`src/rtl/cpu_pkg.sv`:
```
// Shared definitions for the teaching CPU: opcode constants, instruction field
// positions and the fetch-stage state encoding.
package cpu_pkg;

    localparam int ADDR_W_DEF = 8;
    localparam int INSTR_W    = 8;

    localparam logic [1:0] OP_ALU   = 2'b00;
    localparam logic [1:0] OP_LOAD  = 2'b01;
    localparam logic [1:0] OP_STORE = 2'b10;
    localparam logic [1:0] OP_JUMP  = 2'b11;

    localparam int OPC_HI = 7;
    localparam int OPC_LO = 6;
    localparam int RS_HI  = 5;
    localparam int RS_LO  = 4;
    localparam int RT_HI  = 3;
    localparam int RT_LO  = 2;
    localparam int IMM_HI = 1;
    localparam int IMM_LO = 0;

    typedef enum logic [1:0] {
        IDLE = 2'd0,
        RUN  = 2'd1,
        HALT = 2'd2
    } fetch_state_t;

    function automatic logic [1:0] instr_opcode(input logic [INSTR_W-1:0] instr);
        return instr[OPC_HI:OPC_LO];
    endfunction

    function automatic logic [1:0] instr_imm(input logic [INSTR_W-1:0] instr);
        return instr[IMM_HI:IMM_LO];
    endfunction

endpackage

```
`src/rtl/fetch_next_pc.sv`:
```
// Sequential next-PC computation: pc + 1, plus the sign-extended 2-bit
// immediate when the fetched byte is a PC-relative jump.
module fetch_next_pc
    import cpu_pkg::*;
#(
    parameter int ADDR_W   = ADDR_W_DEF,
    parameter int PROG_LEN = 5
) (
    input  logic [ADDR_W-1:0]  pc,
    input  logic [INSTR_W-1:0] instruction,
    output logic [ADDR_W-1:0]  seq_pc,
    output logic               out_of_range
);

    localparam logic [ADDR_W-1:0] PROG_END = ADDR_W'(PROG_LEN);

    logic [1:0]               imm;
    logic signed [ADDR_W-1:0] offset;
    logic                     unused_fields;

    // rs/rt only matter to decode; fetch looks at opcode and imm alone
    assign unused_fields = &{1'b0, instruction[RS_HI:RT_LO]};

    assign imm = instr_imm(instruction);

    always_comb begin
        offset = '0;
        if (instr_opcode(instruction) == OP_JUMP) begin
            offset = {{(ADDR_W-2){imm[1]}}, imm};
        end
    end

    assign seq_pc       = pc + ADDR_W'(1) + $unsigned(offset);
    assign out_of_range = (seq_pc >= PROG_END);

endmodule

```
`src/rtl/fetch_unit.sv`:
```
// Instruction fetch stage: owns the PC, reads the instruction memory and
// registers the fetched byte into the IF/ID register for decode.
module fetch_unit
    import cpu_pkg::*;
#(
    parameter int ADDR_W   = 8,
    parameter int PROG_LEN = 5,
    parameter int RESET_PC = 0
) (
    input  logic              clk,
    input  logic              rst_n,
    input  logic              en,
    input  logic              stall,
    input  logic              redirect_valid,
    input  logic [ADDR_W-1:0] redirect_target,
    output logic [ADDR_W-1:0] Read_Address,
    input  logic [7:0]        instruction,
    output logic [7:0]        if_instr,
    output logic [ADDR_W-1:0] if_pc,
    output logic              if_valid,
    output logic              halted
);

    localparam logic [ADDR_W-1:0] PROG_END = ADDR_W'(PROG_LEN);
    localparam logic [ADDR_W-1:0] PC_INIT  = ADDR_W'(RESET_PC);

    fetch_state_t      state;
    logic [ADDR_W-1:0] pc;
    logic [ADDR_W-1:0] seq_pc;
    logic              seq_oor;
    logic              target_oor;

    fetch_next_pc #(
        .ADDR_W   (ADDR_W),
        .PROG_LEN (PROG_LEN)
    ) u_next_pc (
        .pc           (pc),
        .instruction  (instruction),
        .seq_pc       (seq_pc),
        .out_of_range (seq_oor)
    );

    // Memory never sees an address outside the program image
    assign Read_Address = (pc < PROG_END) ? pc : '0;
    assign target_oor   = (redirect_target >= PROG_END);

    always_ff @(posedge clk or negedge rst_n) begin
        if (!rst_n) begin
            state    <= IDLE;
            pc       <= PC_INIT;
            if_instr <= '0;
            if_pc    <= '0;
            if_valid <= 1'b0;
            halted   <= 1'b0;
        end else begin
            case (state)
                HALT: begin
                    // Only an in-range redirect can restart fetch; en is ignored here
                    if (redirect_valid && !target_oor) begin
                        pc       <= redirect_target;
                        state    <= RUN;
                        halted   <= 1'b0;
                        if_valid <= 1'b0;
                    end else if (!stall) begin
                        if_valid <= 1'b0;
                    end
                end
                default: begin
                    if (en) begin
                        state <= RUN;
                        if (redirect_valid) begin
                            pc       <= redirect_target;
                            if_valid <= 1'b0;
                            if (target_oor) begin
                                state  <= HALT;
                                halted <= 1'b1;
                            end
                        end else if (!stall) begin
                            if_instr <= instruction;
                            if_pc    <= pc;
                            if_valid <= 1'b1;
                            pc       <= seq_pc;
                            // The byte just captured is still valid even though fetch stops
                            if (seq_oor) begin
                                state  <= HALT;
                                halted <= 1'b1;
                            end
                        end
                    end else if (state == RUN && !stall) begin
                        if_valid <= 1'b0;
                    end
                end
            endcase
        end
    end

endmodule

```
`config.mk`:
```
export PLATFORM = ihp-sg13g2
export DESIGN_NAME = fetch_unit
export DESIGN_NICKNAME = d
export VERILOG_FILES = /design/src/rtl/cpu_pkg.sv /design/src/rtl/fetch_next_pc.sv /design/src/rtl/fetch_unit.sv
export SDC_FILE = /design/constraint.sdc
export NUM_CORES = 1
export LEC_CHECK = 0
export ABC_AREA = 0
export BUFFER_PORTS_ARGS = -buffer_cell sg13g2_buf_2
export CORE_MARGIN = 24
export CORE_UTILIZATION = 55
export DETAILED_ROUTE_END_ITERATION = 8
export PLACE_DENSITY = 0.84
export SLEW_MARGIN = 15
export SYNTH_ARGS = -nofsm -noshare
export SYNTH_HDL_FRONTEND = slang
export SYNTH_HIERARCHICAL = 1
export SYNTH_SLANG_ARGS = --single-unit
```
`constraint.sdc`:
```
create_clock -name clk -period 4.3 [get_ports clk]
set_clock_uncertainty 0.1 [all_clocks]
set_input_delay 0.43 -clock clk [delete_from_list [all_inputs] [get_ports clk]]
set_output_delay 0.43 -clock clk [all_outputs]
set_load 0.1 [all_outputs]
```
; ---- Word-level counts from Yosys, hierarchy flattened
; Cells that the tools add are included.
; Widths: inputs -> output; s select.
[word_totals]
ff_bits = 28
input_bits = 21
output_inout_bits = 26
word_cells = 62
[classes]
addsub = 2
n_lt_le_gt_ge = 3
n_eq_ne = 8
n_mux = 28
bitwise = 3
n_reduce_logical = 12
[ops]
columns = cell, count
row1 = $mux 8, 7
row2 = $ge 8x3->1 const B, 2
row3 = $mux 1, 14
row4 = $mux 2, 7
row5 = $add 8x1->8 const B, 1
row6 = $add 8x8->8, 1
row7 = $lt 8x3->1 const B, 1
row8 = $ne 3x1->1 const B, 2
row9 = $reduce_and 3->1, 2
row10 = $reduce_bool 3->1, 2
row11 = $reduce_and 5->1, 1
row12 = $eq 2x2->1 const B, 2
row13 = $ne 4x2->1 const B, 1
row14 = $reduce_and 4->1, 1
row15 = $ne 3x3->1 const B, 1
row16 = $not 1->1, 3
row17 = $eq 2x1->1 const B, 1
row18 = $logic_and 1x1->1, 2
row19 = $logic_not 1->1, 2
row20 = $ne 2x2->1 const B, 1
row21 = $reduce_and 2->1, 1
row22 = $reduce_bool 2->1, 1

; ---- Longest topological paths before layout
; Gate-level depths: netlist of run 1.
[depth]
depth_word = 9
mapped_depth = 9
mapped_depth_nobuf = 8

; ---- Modules after synthesis
; The synthesis of run 1 kept the hierarchy.
[modules_own_cells]
columns = module, n_inst, cells_per_inst, area_each_um2, seq_area_each_um2
row1 = fetch_unit, 1, 110, 2474.8, 1371.7
row2 = fetch_next_pc, 1, 56, 589.6, 0.0

; ---- Worst setup path after synthesis of run 1
; No wires, ideal clock.
[synth_timing]
path_kind = register to output
start = register pc[3]
end = output port Read_Address[2]
arrival_ns = 1.707
required_ns = 3.770
setup_slack_ns = 2.063
path_stages_with_launch = 4
path_buffers = 0
cell_sequence = dfrbpq_1 > nor4_1 > nand2b_1 > nor4_1
[synth_between]
elab_chain_len = 2
[synth_lines]
columns = element, line_no
row1 = "start, declared", fetch_unit.sv:28  ; logic [ADDR_W-1:0] pc;
row2 = "start signal, assigned", fetch_unit.sv:60  ; pc <= redirect_target;
row3 = "start signal, assigned", fetch_unit.sv:72  ; pc <= redirect_target;
row4 = "start signal, assigned", fetch_unit.sv:82  ; pc <= seq_pc;
row5 = $lt 8x3->1, fetch_unit.sv:44  ; assign Read_Address = (pc < PROG_END) ? pc : '0;
row6 = $mux 8, fetch_unit.sv:44
row7 = "end, declared", fetch_unit.sv:16  ; output logic [ADDR_W-1:0] Read_Address,
; No other way between the ends.

; ---- Final worst setup path of run 1
[layout_timing]
start = input port instruction[0]
end = register state[1]
[layout_between]
elab_chain_len = 8
[layout_lines]
columns = element, line_no
row1 = "start, declared", fetch_unit.sv:17  ; input logic [7:0] instruction,
row2 = $mux 8, fetch_next_pc.sv:28  ; if (instr_opcode(instruction) == OP_JUMP) begin
row3 = $add 8x8->8, fetch_next_pc.sv:33  ; assign seq_pc = pc + ADDR_W'(1) + $unsigned(offset);
row4 = $ge 8x3->1, fetch_next_pc.sv:34  ; assign out_of_range = (seq_pc >= PROG_END);
row5 = via seq_oor, fetch_unit.sv:30  ; logic seq_oor;
row6 = $mux 2, fetch_unit.sv:84  ; if (seq_oor) begin
row7 = $mux 2, fetch_unit.sv:78  ; end else if (!stall) begin
row8 = $mux 2, fetch_unit.sv:71  ; if (redirect_valid) begin
row9 = $mux 2, fetch_unit.sv:69  ; if (en) begin
row10 = $mux 2, fetch_unit.sv:56  ; case (state)
row11 = "end signal, assigned", fetch_unit.sv:61  ; state <= RUN;
row12 = "end signal, assigned", fetch_unit.sv:70  ; state <= RUN;
row13 = "end signal, assigned", fetch_unit.sv:75  ; state <= HALT;
row14 = "end, declared", fetch_unit.sv:27  ; fetch_state_t state;
; The timed path passes the listed nets, and every way through them passes these cells. The select of a mux whose other input is x is not followed.
; A chain may end at the register's enable or synchronous reset.

==> summary.md, run 1 <==
| Metric | Value |
|---|---|
| 1st-pass router iterations | 4 |
| Drt total wl | around 5800 um |
| Worst setup SP type | primary input |
| RSZ-0062 raised after global routing | false |
| Clk buf depth | 2 |
| Final Hold Fails | 0 |
| WP buf/inv | 1 |
| Area Overhead vs Synth | 13.4% |
| Max IR drop VDD | roughly 1.2 mV |
| GRT Util Overall | 5.39% |
| Largest net degree at the start of global routing | 9 |
| Via density | 6.43 |
| TritonCTS Buffers | 5 |
| Chip Width | between 100 and 150 um |
| Crit Path Category | primary input to flop |
| Final setup fails | 0 |
| Post-Synthesis Cell Area | 0.00306 mm2 |
| Antenna Violating Nets Remaining | 0 |
| Critical path's top delay family | compound AO/OA/AOI/OAI gates |
| Number of port buffers | 41 |
| Top-count cell post-synth | mux2_1 |
| Ys Warns | 4 |
| Clock transition at the registers of the reported paths | 0.05 ns |
| Number of global-route vias before repair | about 1400 |
| Cell taking the most area after synthesis | dfrbpq_1 |
| Sink Count | 28 |
| # rows | 19 |
| Crit. End Element | flop |
| Slowest CP cell | nand3_1 |
| Slew HR | 89.8% |
| Critical Path RT | 4.28 ns |
| Post-CTS Repair Setup Buffers | 0 |
| Sequential fraction of design power | between 40 and 50% |
| Max Slew Vio Count | 0 |
| Worst path most repeated cell | a21o_1 |
| Iteration-0 DRC count of the detailed router | between 100 and 150 |
| Yosys top cell area share | approximately 45% |
| Largest stage delay, worst path | approximately 0.25 ns |
| # Taps | 0 |
| DIE AREA | roughly 0.015 mm2 |
| PD cells | roughly 380 mW/mm2 |
| Top-level port count | 47 |
| Clock insertion delay at the later pin of the skew report | between 0.15 and 0.2 ns |
| Psw | 548 uW |
| Root buf cell | buf_4 |
| Count of cell types in the netlist | 31 |
| Fraction of layout cells with a size suffix above 1 | a little under a quarter |
| Cell Chain, Critical Path | buf_2 -> nand3_1 -> a221oi_1 -> nand4_1 -> a21o_1 -> a21o_1 -> a21oi_1 -> nor3_1 -> a21o_1 |
| Tmin final | roughly 1.7 ns |
| Setup tns final | 0 ns |
| Logic pwr share | about half |
| Area contributors post-synth | dfrbpq_1, mux2_1, xnor2_1 |
| Status | complete, no violations |
| First-pass GRT wire length | approximately 9300 um |
| Routability cong. | ~0.51 |
| Placed Area | 0.00340 mm2 |
| CP Max Fanout | 6 |
| H-tree depth | 2 |
| Static Leak | approximately 140 nW |
| Core area | 0.00534 mm2 |
| Vias | between 1000 and 1500 |
| Drt drc | 0 |
| Pins over their fanout limit | 0 |
| Post-CTS Hold Buffers | 0 |
| Mean Syn Cell Area | between 15 and 20 um2 |
| Synthesized instance count | 166 |
| Chip Height | roughly 120 um |
| Fin area | around 0.0035 mm2 |
| TritonCTS clock tree | built |
| Final nets | ~240 |
| # diodes | 0 |
| Sequential share of the synthesized area | between 40 and 50% |
| Least-Margin Pin Slew | between 0.2 and 0.3 ns |
| Final worst path period share | approximately 40% |
| Clock power share | 7.0% |
| Initial Utilization | 57.4% |
| Cell Int Power | 769 uW |
| Dpl hpwl | around 4900 um |
| Sw Share | roughly two fifths |
| Most instantiated cells after synthesis | mux2_1, dfrbpq_1, nand2_1, o21ai_1 |
| CTS resizes | 0 |
| GR Overflow Total | 0 |
| WP data arrival | ~1.7 ns |
| Initial antenna violation count | 0 |
| Ys flop type | dfrbpq_1 |
| Max_cap viols | 0 |
| #FFs+latches synth | 28 |
| Worst min-delay path class | flop to flop |
| Wire per inst | 26.8 um |
| Highest clock rate | between 0.5 and 0.6 GHz |
[cells by family (layout without fill, tap and decap cells)]
kind of cell	after synthesis	after routing	share of synthesized area, %
DFF	28	28	44.8
buffers and inverters	17	65	6.16
AOI/OAI and AO/OA	26	26	9.29
xor gates and xnor gates	9	9	4.26
and+or+nand+nor	52	52	15.7
muxes	33	33	19.5
other	1	5	0.237
[flip-flops by register name, indices dropped and copies added, names as in the netlist]
signal,flops
if_valid,1
pc,8
halted,1
state,2
if_pc,8
if_instr,8
[per-layer routing]
metal   global-route usage, %  wire length [um]  vias to the layer above
Metal1                      -                 -                      708
Metal4                      0               252                        0
Metal3                   8.09              2570                       49
Metal5                      0                 0                        -
Metal2                   14.2              3020                      644
[worst register-to-register path: stages, from the launching register on]
cell,delay [ns]
dfrbpq_1,0.23
buf_1,0.19
nand3_1,0.13
a221oi_1,0.15
nand4_1,0.19
a21o_1,0.14
a21o_1,0.12
a21oi_1,0.07
nor3_1,0.06
a21o_1,0.12
[cells in the final DEF, fill, tap and decap left out, types with 4 or more instances in the layout]
| master | netlist | final |
|---|---|---|
| buf_1 | 6 | 12 |
| and2_1 | 6 | 6 |
| a21o_1 | 6 | 6 |
| nor2_1 | 7 | 7 |
| dfrbpq_1 | 28 | 28 |
| nand3_1 | 4 | 4 |
| xnor2_1 | 7 | 7 |
| a21oi_1 | 4 | 4 |
| buf_2 | 0 | 41 |
| inv_1 | 7 | 7 |
| buf_4 | 1 | 5 |
| tielo | 1 | 5 |
| o21ai_1 | 9 | 9 |
| nor3_1 | 5 | 5 |
| mux2_1 | 33 | 33 |
| nand2b_1 | 6 | 6 |
| nand2_1 | 9 | 9 |
| nor4_1 | 4 | 4 |
[power groups by stage]
stage	Clock, mW	Combinational [mW]	Sequential, mW
after global routing	0.105	0.676	0.597
after CTS	0.0956	0.642	0.586
after detailed placement	0	0.640	0.591
after floorplan	0	0.246	0.850
after global placement	0	0.626	0.584
final	0.0923	0.640	0.584
[stage by stage]
step                      std cells  total power [mW]  worst slack (ns)  hold WS, ns  utilization (%)
after floorplan                 170              1.10              2.06        0.202                -
after global placement          213              1.21              2.48        0.191             63.7
after detailed placement        213              1.23              2.39        0.203             63.7
after CTS                       218              1.32              2.60        0.217             65.0
after global routing            218              1.38              2.46        0.230             65.0
final                           218              1.32              2.58        0.208             65.0
[cell type report]
cell class	count	area (um2)
fill	262	1870
clock buffer	5	72.6
sequential	28	1370
multi-input combinational	120	1500
tie	5	36.3
inverter	7	38.1
timing repair buffer	53	459
[final timing paths]
kind | cells past startpoint | from | end | slack, ns
max | 9 | instruction[0] | state[1] | 2.58
min | 2 | if_valid | if_valid | 0.21
max reg2reg | 9 | pc[2] | state[1] | 2.70
min reg2reg | 2 | if_valid | if_valid | 0.21
max in group asynchronous | 3 | rst_n | if_instr[1] | 3.32
min in group asynchronous | 1 | rst_n | if_instr[3] | 0.35
No activity file was read; power rests on OpenSTA's default activity.
==> run 2, diff against run 1 <==
- CORE_UTILIZATION: 55 -> 54
- PLACE_DENSITY: 0.84 -> 0.82
- clock period: 4.3 -> 1.8 ns (I/O delays scaled with it)
==> run 2 against run 1 <==
- global-route usage increased by 0.34 points
- first-iteration DRC count increased by 40%
- setup slack got worse by 2.3 ns
- count of clock-buffer cells in the layout unchanged
- largest cell class unchanged
- via count decreased by 1.1%
- sequential cell count unchanged
- highest routed layer unchanged
- final cell count increased by 0.46%
- critical path depth decreased by 1
- critical path type is now flop to flop
==> summary.md, run 2 (same netlist as run 1, synthesis figures left out) <==
| Metric | Value |
|---|---|
| Status | complete, no violations |
| Setup tns final | 0 ns (unchanged) |
| WP buf/inv | 1 (unchanged) |
| Setup WS pre-CTS | 0.122 ns (-2.27 ns) |
| Clock transition at the registers of the reported paths | 0.05 ns (about the same) |
| Filler cells | 265 (+1.1%) |
| Most frequent cells in the layout | buf_2, mux2_1, dfrbpq_1 |
| Drt drc | 0 (unchanged) |
| R2R setup slack | 0.23 ns (-2.47 ns) |
| Global routing usage on Metal4 | 0.241% (+0.24 points) |
| Commonest non-fill, non-tap cell in the layout | buf_2 |
| Area Overhead vs Synth | 14.0% |
| Highest clock rate | about 0.64 GHz |
| Antenna Violating Nets Remaining | 0 (unchanged) |
| Final setup fails | 0 (unchanged) |
| Grt Metal3 use | 8.06% (-0.037 points) |
| Multi-input logic area | 0.00151 mm2 (+0.73%) |
| # diodes | 0 (unchanged) |
| Post-CTS Hold Buffers | 0 (unchanged) |
| Critical path's top delay family | compound AO/OA/AOI/OAI gates |
| Number of global-route vias before repair | 1408 (+0.28%) |
| Worst min-delay path class | primary input to flop |
| PD cells | 911 mW/mm2 (+140%) |
| Reg2reg end | state[1] |
| Max_cap viols | 0 (unchanged) |
| Critical Path RT | 1.79 ns (-2.49 ns) |
| Chip Width | 123 um (+0.56%) |
| Worst R2R Start | pc[0] |
| Slowest CP cell | dfrbpq_1 |
| Top-level port count | 47 (unchanged) |
| Setup WS post-layout | 0.229 ns (-2.35 ns) |
| R2R depth | 8 (-1) |
| CTS resizes | 0 (unchanged) |
| Post-placement cell count | 214 (+0.47%) |
| Pins over their fanout limit | 0 (unchanged) |
| Grt peak-use layer | Metal2 |
| Largest stage delay, worst path | 0.26 ns (about the same) |
| Top Registers | if_instr (8), if_pc (8), pc (8) |
| Number of port buffers | 41 (unchanged) |
| Clk buf depth | 2 (unchanged) |
| Static Leak | 139 nW (+0.15%) |
| Iteration-0 DRC count of the detailed router | 146 (+40%) |
| GRT Util Overall | 5.73% (+0.34 points) |
| TritonCTS Buffers | 5 (unchanged) |
| Dpl hpwl | 5200 um (+6.6%) |
| Routability cong. | 0.548 (+7.3%) |
| # rows | 19 (unchanged) |
| Sink Count | 28 (unchanged) |
| Core area | 0.00538 mm2 (+0.65%) |
| Final cell count without fillers | 219 (+0.46%) |
| First-pass GRT wire length | 9750 um (+4.8%) |
| Drt total wl | 6240 um (+6.9%) |
| Tmin final | 1.57 ns |
| Final worst path period share | 87.3% |
| Cell Chain, Critical Path | inv_1 -> a221oi_1 -> nand4_1 -> a21o_1 -> a21o_1 -> a21oi_1 -> nor3_1 -> a21o_1 |
| Clock insertion delay at the later pin of the skew report | 0.20 ns (about the same) |
| Routed wl Metal4 | 212 um (-16%) |
| Largest net degree at the start of global routing | 9 (unchanged) |
| Fraction of layout cells with a size suffix above 1 | 23.7% (+0.35 points) |
| Worst setup SP type | flop |
| WP data arrival | 1.56 ns (-0.14 ns) |
| GR Util Metal2 | 15.6% (+1.4 points) |
| Least-Margin Pin Slew | 0.272 ns (+0.0164 ns) |
| Hold path depth | 2 (unchanged) |
| Final nets | 242 (+0.41%) |
| Fin area | 0.00349 mm2 (+0.52%) |
| Tot Pwr | 3.18 mW (+140%) |
| Hold slack | 0.0755 ns (-0.132 ns) |
| GR Overflow Total | 0 (unchanged) |
| Min-delay src | instruction[3] |
| Max IR drop VDD | 2.21 mV (+89%) |
| Worst path most repeated cell | a21o_1 |
| TritonCTS clock tree | built |
| 1st-pass router iterations | 4 (unchanged) |
| Vias | 1386 (-1.1%) |
| Placed Area | 0.00342 mm2 (+0.53%) |
| RSZ-0062 raised after global routing | false |
| Finished Core Util | 64.9% (-0.079 points) |
| Final Hold Fails | 0 (unchanged) |
| Initial Utilization | 57.0% (-0.37 points) |
| Crit Path Category | flop to flop |
| DIE AREA | 0.0152 mm2 (+1.1%) |
| H-tree depth | 2 (unchanged) |
| Via density | 6.33 (-1.5%) |
| Crit. End Element | flop |
| Register Area | 0.00137 mm2 (unchanged) |
| CP Max Fanout | 7 (+1) |
| Chip Height | 123 um (+0.56%) |
| Initial antenna violation count | 0 (unchanged) |
| # Taps | 0 (unchanged) |
| Wire length on Metal2 | 3410 um (+13%) |
| Root buf cell | buf_4 |
| Wire per inst | 28.5 um (+6.4%) |
| Post-CTS Repair Setup Buffers | 0 (unchanged) |
| Metal3 WL | 2620 um (+1.9%) |
| Slew HR | 89.1% (-0.66 points) |
| Max Slew Vio Count | 0 (unchanged) |
| WHS Endpoint | if_instr[3] |
| Critical path origin | pc[0] |
-- run 2: routing by layer --
layer   vias up  part of all wire [%]
Metal1      709                     -
Metal2      633                    55
Metal3       44                    42
Metal4        0                   3.4
Metal5        -                     0
-- run 2: power by group --
| part | switching (mW) | internal (mW) | total [mW] |
|---|---|---|---|
| clock | 0.120 | 0.103 | 0.223 |
| sequential | 0.183 | 1.24 | 1.43 |
| combinational | 1.04 | 0.496 | 1.53 |
-- run 2: layout make-up --
type	instances	area share, %
multi-input combinational	120	43.2
sequential	28	39.3
timing repair buffer	54	13.4
clock buffer	5	2.08
inverter	7	1.09
tie	5	1.04
-- run 2: how the worst max path moves through the flow --
stage / end / slack (ns) / cells after the start
4_1_cts: state[1] / 0.24 / 8
2_1_floorplan: Read_Address[2] / 0.38 / 3
3_3_place_gp: halted / 0.23 / 9
5_1_grt: state[1] / 0.13 / 8
6_report: state[1] / 0.23 / 8
3_5_place_dp: state[1] / 0.12 / 9
==> run 3, diff against run 2 <==
- CORE_ASPECT_RATIO: unset -> 0.7
- CORE_UTILIZATION: 54 -> 55
- PLACE_DENSITY: 0.82 -> 0.84
- clock period: 1.8 -> 2 ns (I/O delays scaled with it)
==> run 3 against run 2 <==
- hold slack better by 0.036 ns
- global-route usage hardly changed
- sequential cell count stayed put
- combinational power is 9.8% lower
- count of clock-buffer cells in the layout stayed put
- register-to-register slack better by 0.16 ns
- die area is 0.36% lower
- critical path depth stayed put
- critical endpoint is now halted
==> summary.md, run 3 (same netlist as run 1, synthesis figures left out) <==
| Metric | Value |
|---|---|
| Clock power share | 7.0% (about the same) |
| Area Overhead vs Synth | 13.8% |
| Worst min-delay path class | primary input to flop |
| WP data arrival | 1.59 ns (+0.03 ns) |
| Core area | 0.00503 mm2 (-6.4%) |
| Via density | 6.38 (+0.75%) |
| # Taps | 0 (unchanged) |
| Final setup fails | 0 (unchanged) |
| Worst path most repeated cell | a21o_1 |
| Max Slew Vio Count | 0 (unchanged) |
| Root buf cell | buf_4 |
| Chip Width | 137 um (+11%) |
| Largest stage delay, worst path | 0.27 ns (about the same) |
| Fraction of layout cells with a size suffix above 1 | 24.3% (+0.57 points) |
| TritonCTS clock tree | built |
| Final cell count without fillers | 218 (-0.46%) |
| Critical path's top delay family | compound AO/OA/AOI/OAI gates |
| Chip Height | 110 um (-10%) |
| Wire per inst | 29.4 um (+3.4%) |
| Clock transition at the registers of the reported paths | 0.05 ns (about the same) |
| Clk buf depth | 2 (unchanged) |
| Initial Utilization | 60.9% (+3.9 points) |
| Post-placement cell count | 213 (-0.47%) |
| Pins over their fanout limit | 0 (unchanged) |
| Psw | 1.20 mW (-10%) |
| Routability cong. | 0.523 (-4.5%) |
| Critical Path RT | 1.98 ns (+0.19 ns) |
| Commonest non-fill, non-tap cell in the layout | buf_2 |
| First-pass GRT wire length | 9910 um (+1.6%) |
| Sink Count | 28 (unchanged) |
| Initial antenna violation count | 0 (unchanged) |
| Cell Chain, Critical Path | inv_1 -> a221oi_1 -> nand4_1 -> a21o_1 -> a21o_1 -> a21oi_1 -> nor3_1 -> a21o_1 |
| Vias | 1390 (+0.29%) |
| Clock insertion delay at the later pin of the skew report | 0.19 ns (about the same) |
| Sequential fraction of design power | 44.8% (about the same) |
| Top Registers | if_instr (8), if_pc (8), pc (8) |
| Slew HR | 89.7% (+0.58 points) |
| Crit. End Element | flop |
| Worst setup SP type | flop |
| Most frequent cells in the layout | buf_2, mux2_1, dfrbpq_1 |
| Slowest CP cell | dfrbpq_1 |
| Number of global-route vias before repair | 1432 (+1.7%) |
| Dpl hpwl | 5360 um (+3.0%) |
| 1st-pass router iterations | 4 (unchanged) |
| Drt total wl | 6420 um (+2.9%) |
| Antenna Violating Nets Remaining | 0 (unchanged) |
| Setup tns final | 0 ns (unchanged) |
| Logic pwr share | 48.2% (about the same) |
| Highest clock rate | 0.620 GHz (-2.5%) |
| WP buf/inv | 1 (unchanged) |
| Iteration-0 DRC count of the detailed router | 103 (-29%) |
| TritonCTS Buffers | 5 (unchanged) |
| RSZ-0062 raised after global routing | false |
| Tmin final | 1.61 ns (+0.0409 ns) |
| Static Leak | 119 nW (-14%) |
| DIE AREA | 0.0152 mm2 (-0.36%) |
| # rows | 15 (-4) |
| Max_cap viols | 0 (unchanged) |
| Least-Margin Pin Slew | 0.258 ns (-0.0146 ns) |
| Number of port buffers | 41 (unchanged) |
| Drt drc | 0 (unchanged) |
| CP Max Fanout | 7 (unchanged) |
| Final Hold Fails | 0 (unchanged) |
| # diodes | 0 (unchanged) |
| CTS resizes | 0 (unchanged) |
| Post-CTS Hold Buffers | 0 (unchanged) |
| GR Overflow Total | 0 (unchanged) |
| Max IR drop VDD | 4.91 mV (+120%) |
| Hold slack | 0.111 ns (+0.0359 ns) |
| H-tree depth | 2 (unchanged) |
| Crit Path Category | flop to flop |
| Largest net degree at the start of global routing | 9 (unchanged) |
| Sw Share | 42.2% (+0.043 points) |
| PD cells | 819 mW/mm2 (-10%) |
| Status | complete, no violations |
| Filler cells | 237 (-11%) |
| Top-level port count | 47 (unchanged) |
| Finished Core Util | 69.3% (+4.3 points) |
| Final worst path period share | 80.6% (-6.7 points) |
| Post-CTS Repair Setup Buffers | 0 (unchanged) |
| Cell Int Power | 1.65 mW (-10%) |
| GRT Util Overall | 5.74% (about the same) |
| Final nets | 241 (-0.41%) |
run 3: changes by cell type in the layout (fill, tap and decap cells not counted):
cell / change
buf_2: +1
buf_1: -2
run 3: cell type report:
class                   instances  area [um2]  share of cell area [%]
clock buffers                   5        72.6                    2.08
inverters                       7        38.1                    1.09
repair buffers                 53         461                    13.2
multi-input cells             120        1510                    43.2
tie cells                       5        36.3                    1.04
flip-flops and latches         28        1370                    39.3
run 3: metal layers:
layer   wire (um)  GRT usage [%]  vias to the layer above  share of wire [%]
Metal4        244              0                        0                3.8
Metal2       3310           14.7                      632                 52
Metal5          0              0                        -                  0
Metal3       2870           8.97                       53                 45
Metal1          -              -                      705                  -
run 3: worst paths after layout:
| path | startpoint | to | slack, ns | cells past startpoint |
|---|---|---|---|---|
| max | pc[0] | halted | 0.39 | 8 |
| min | instruction[2] | if_instr[2] | 0.11 | 2 |
| max reg2reg | pc[0] | halted | 0.39 | 8 |
| min reg2reg | if_pc[6] | if_pc[6] | 0.22 | 1 |
| max in group asynchronous | rst_n | if_instr[4] | 1.24 | 3 |
| min in group asynchronous | rst_n | pc[4] | 0.15 | 1 |
run 3: stage by stage:
stage | setup WS [ns] | area [um2] | total power [mW]
after floorplan | 0.562 | 3100 | 2.36
after global placement | 0.416 | 3410 | 2.61
after detailed placement | 0.289 | 3410 | 2.67
after CTS | 0.417 | 3490 | 2.87
after global routing | 0.266 | 3490 | 2.98
final | 0.388 | 3490 | 2.86
run 3: power by group through the flow:
stage / registers, mW / logic, mW / clock network (mW)
4_1_cts: 1.28 / 1.38 / 0.205
2_1_floorplan: 1.83 / 0.531 / 0
6_report: 1.28 / 1.38 / 0.201
3_5_place_dp: 1.29 / 1.38 / 0
5_1_grt: 1.31 / 1.45 / 0.228
3_3_place_gp: 1.27 / 1.34 / 0
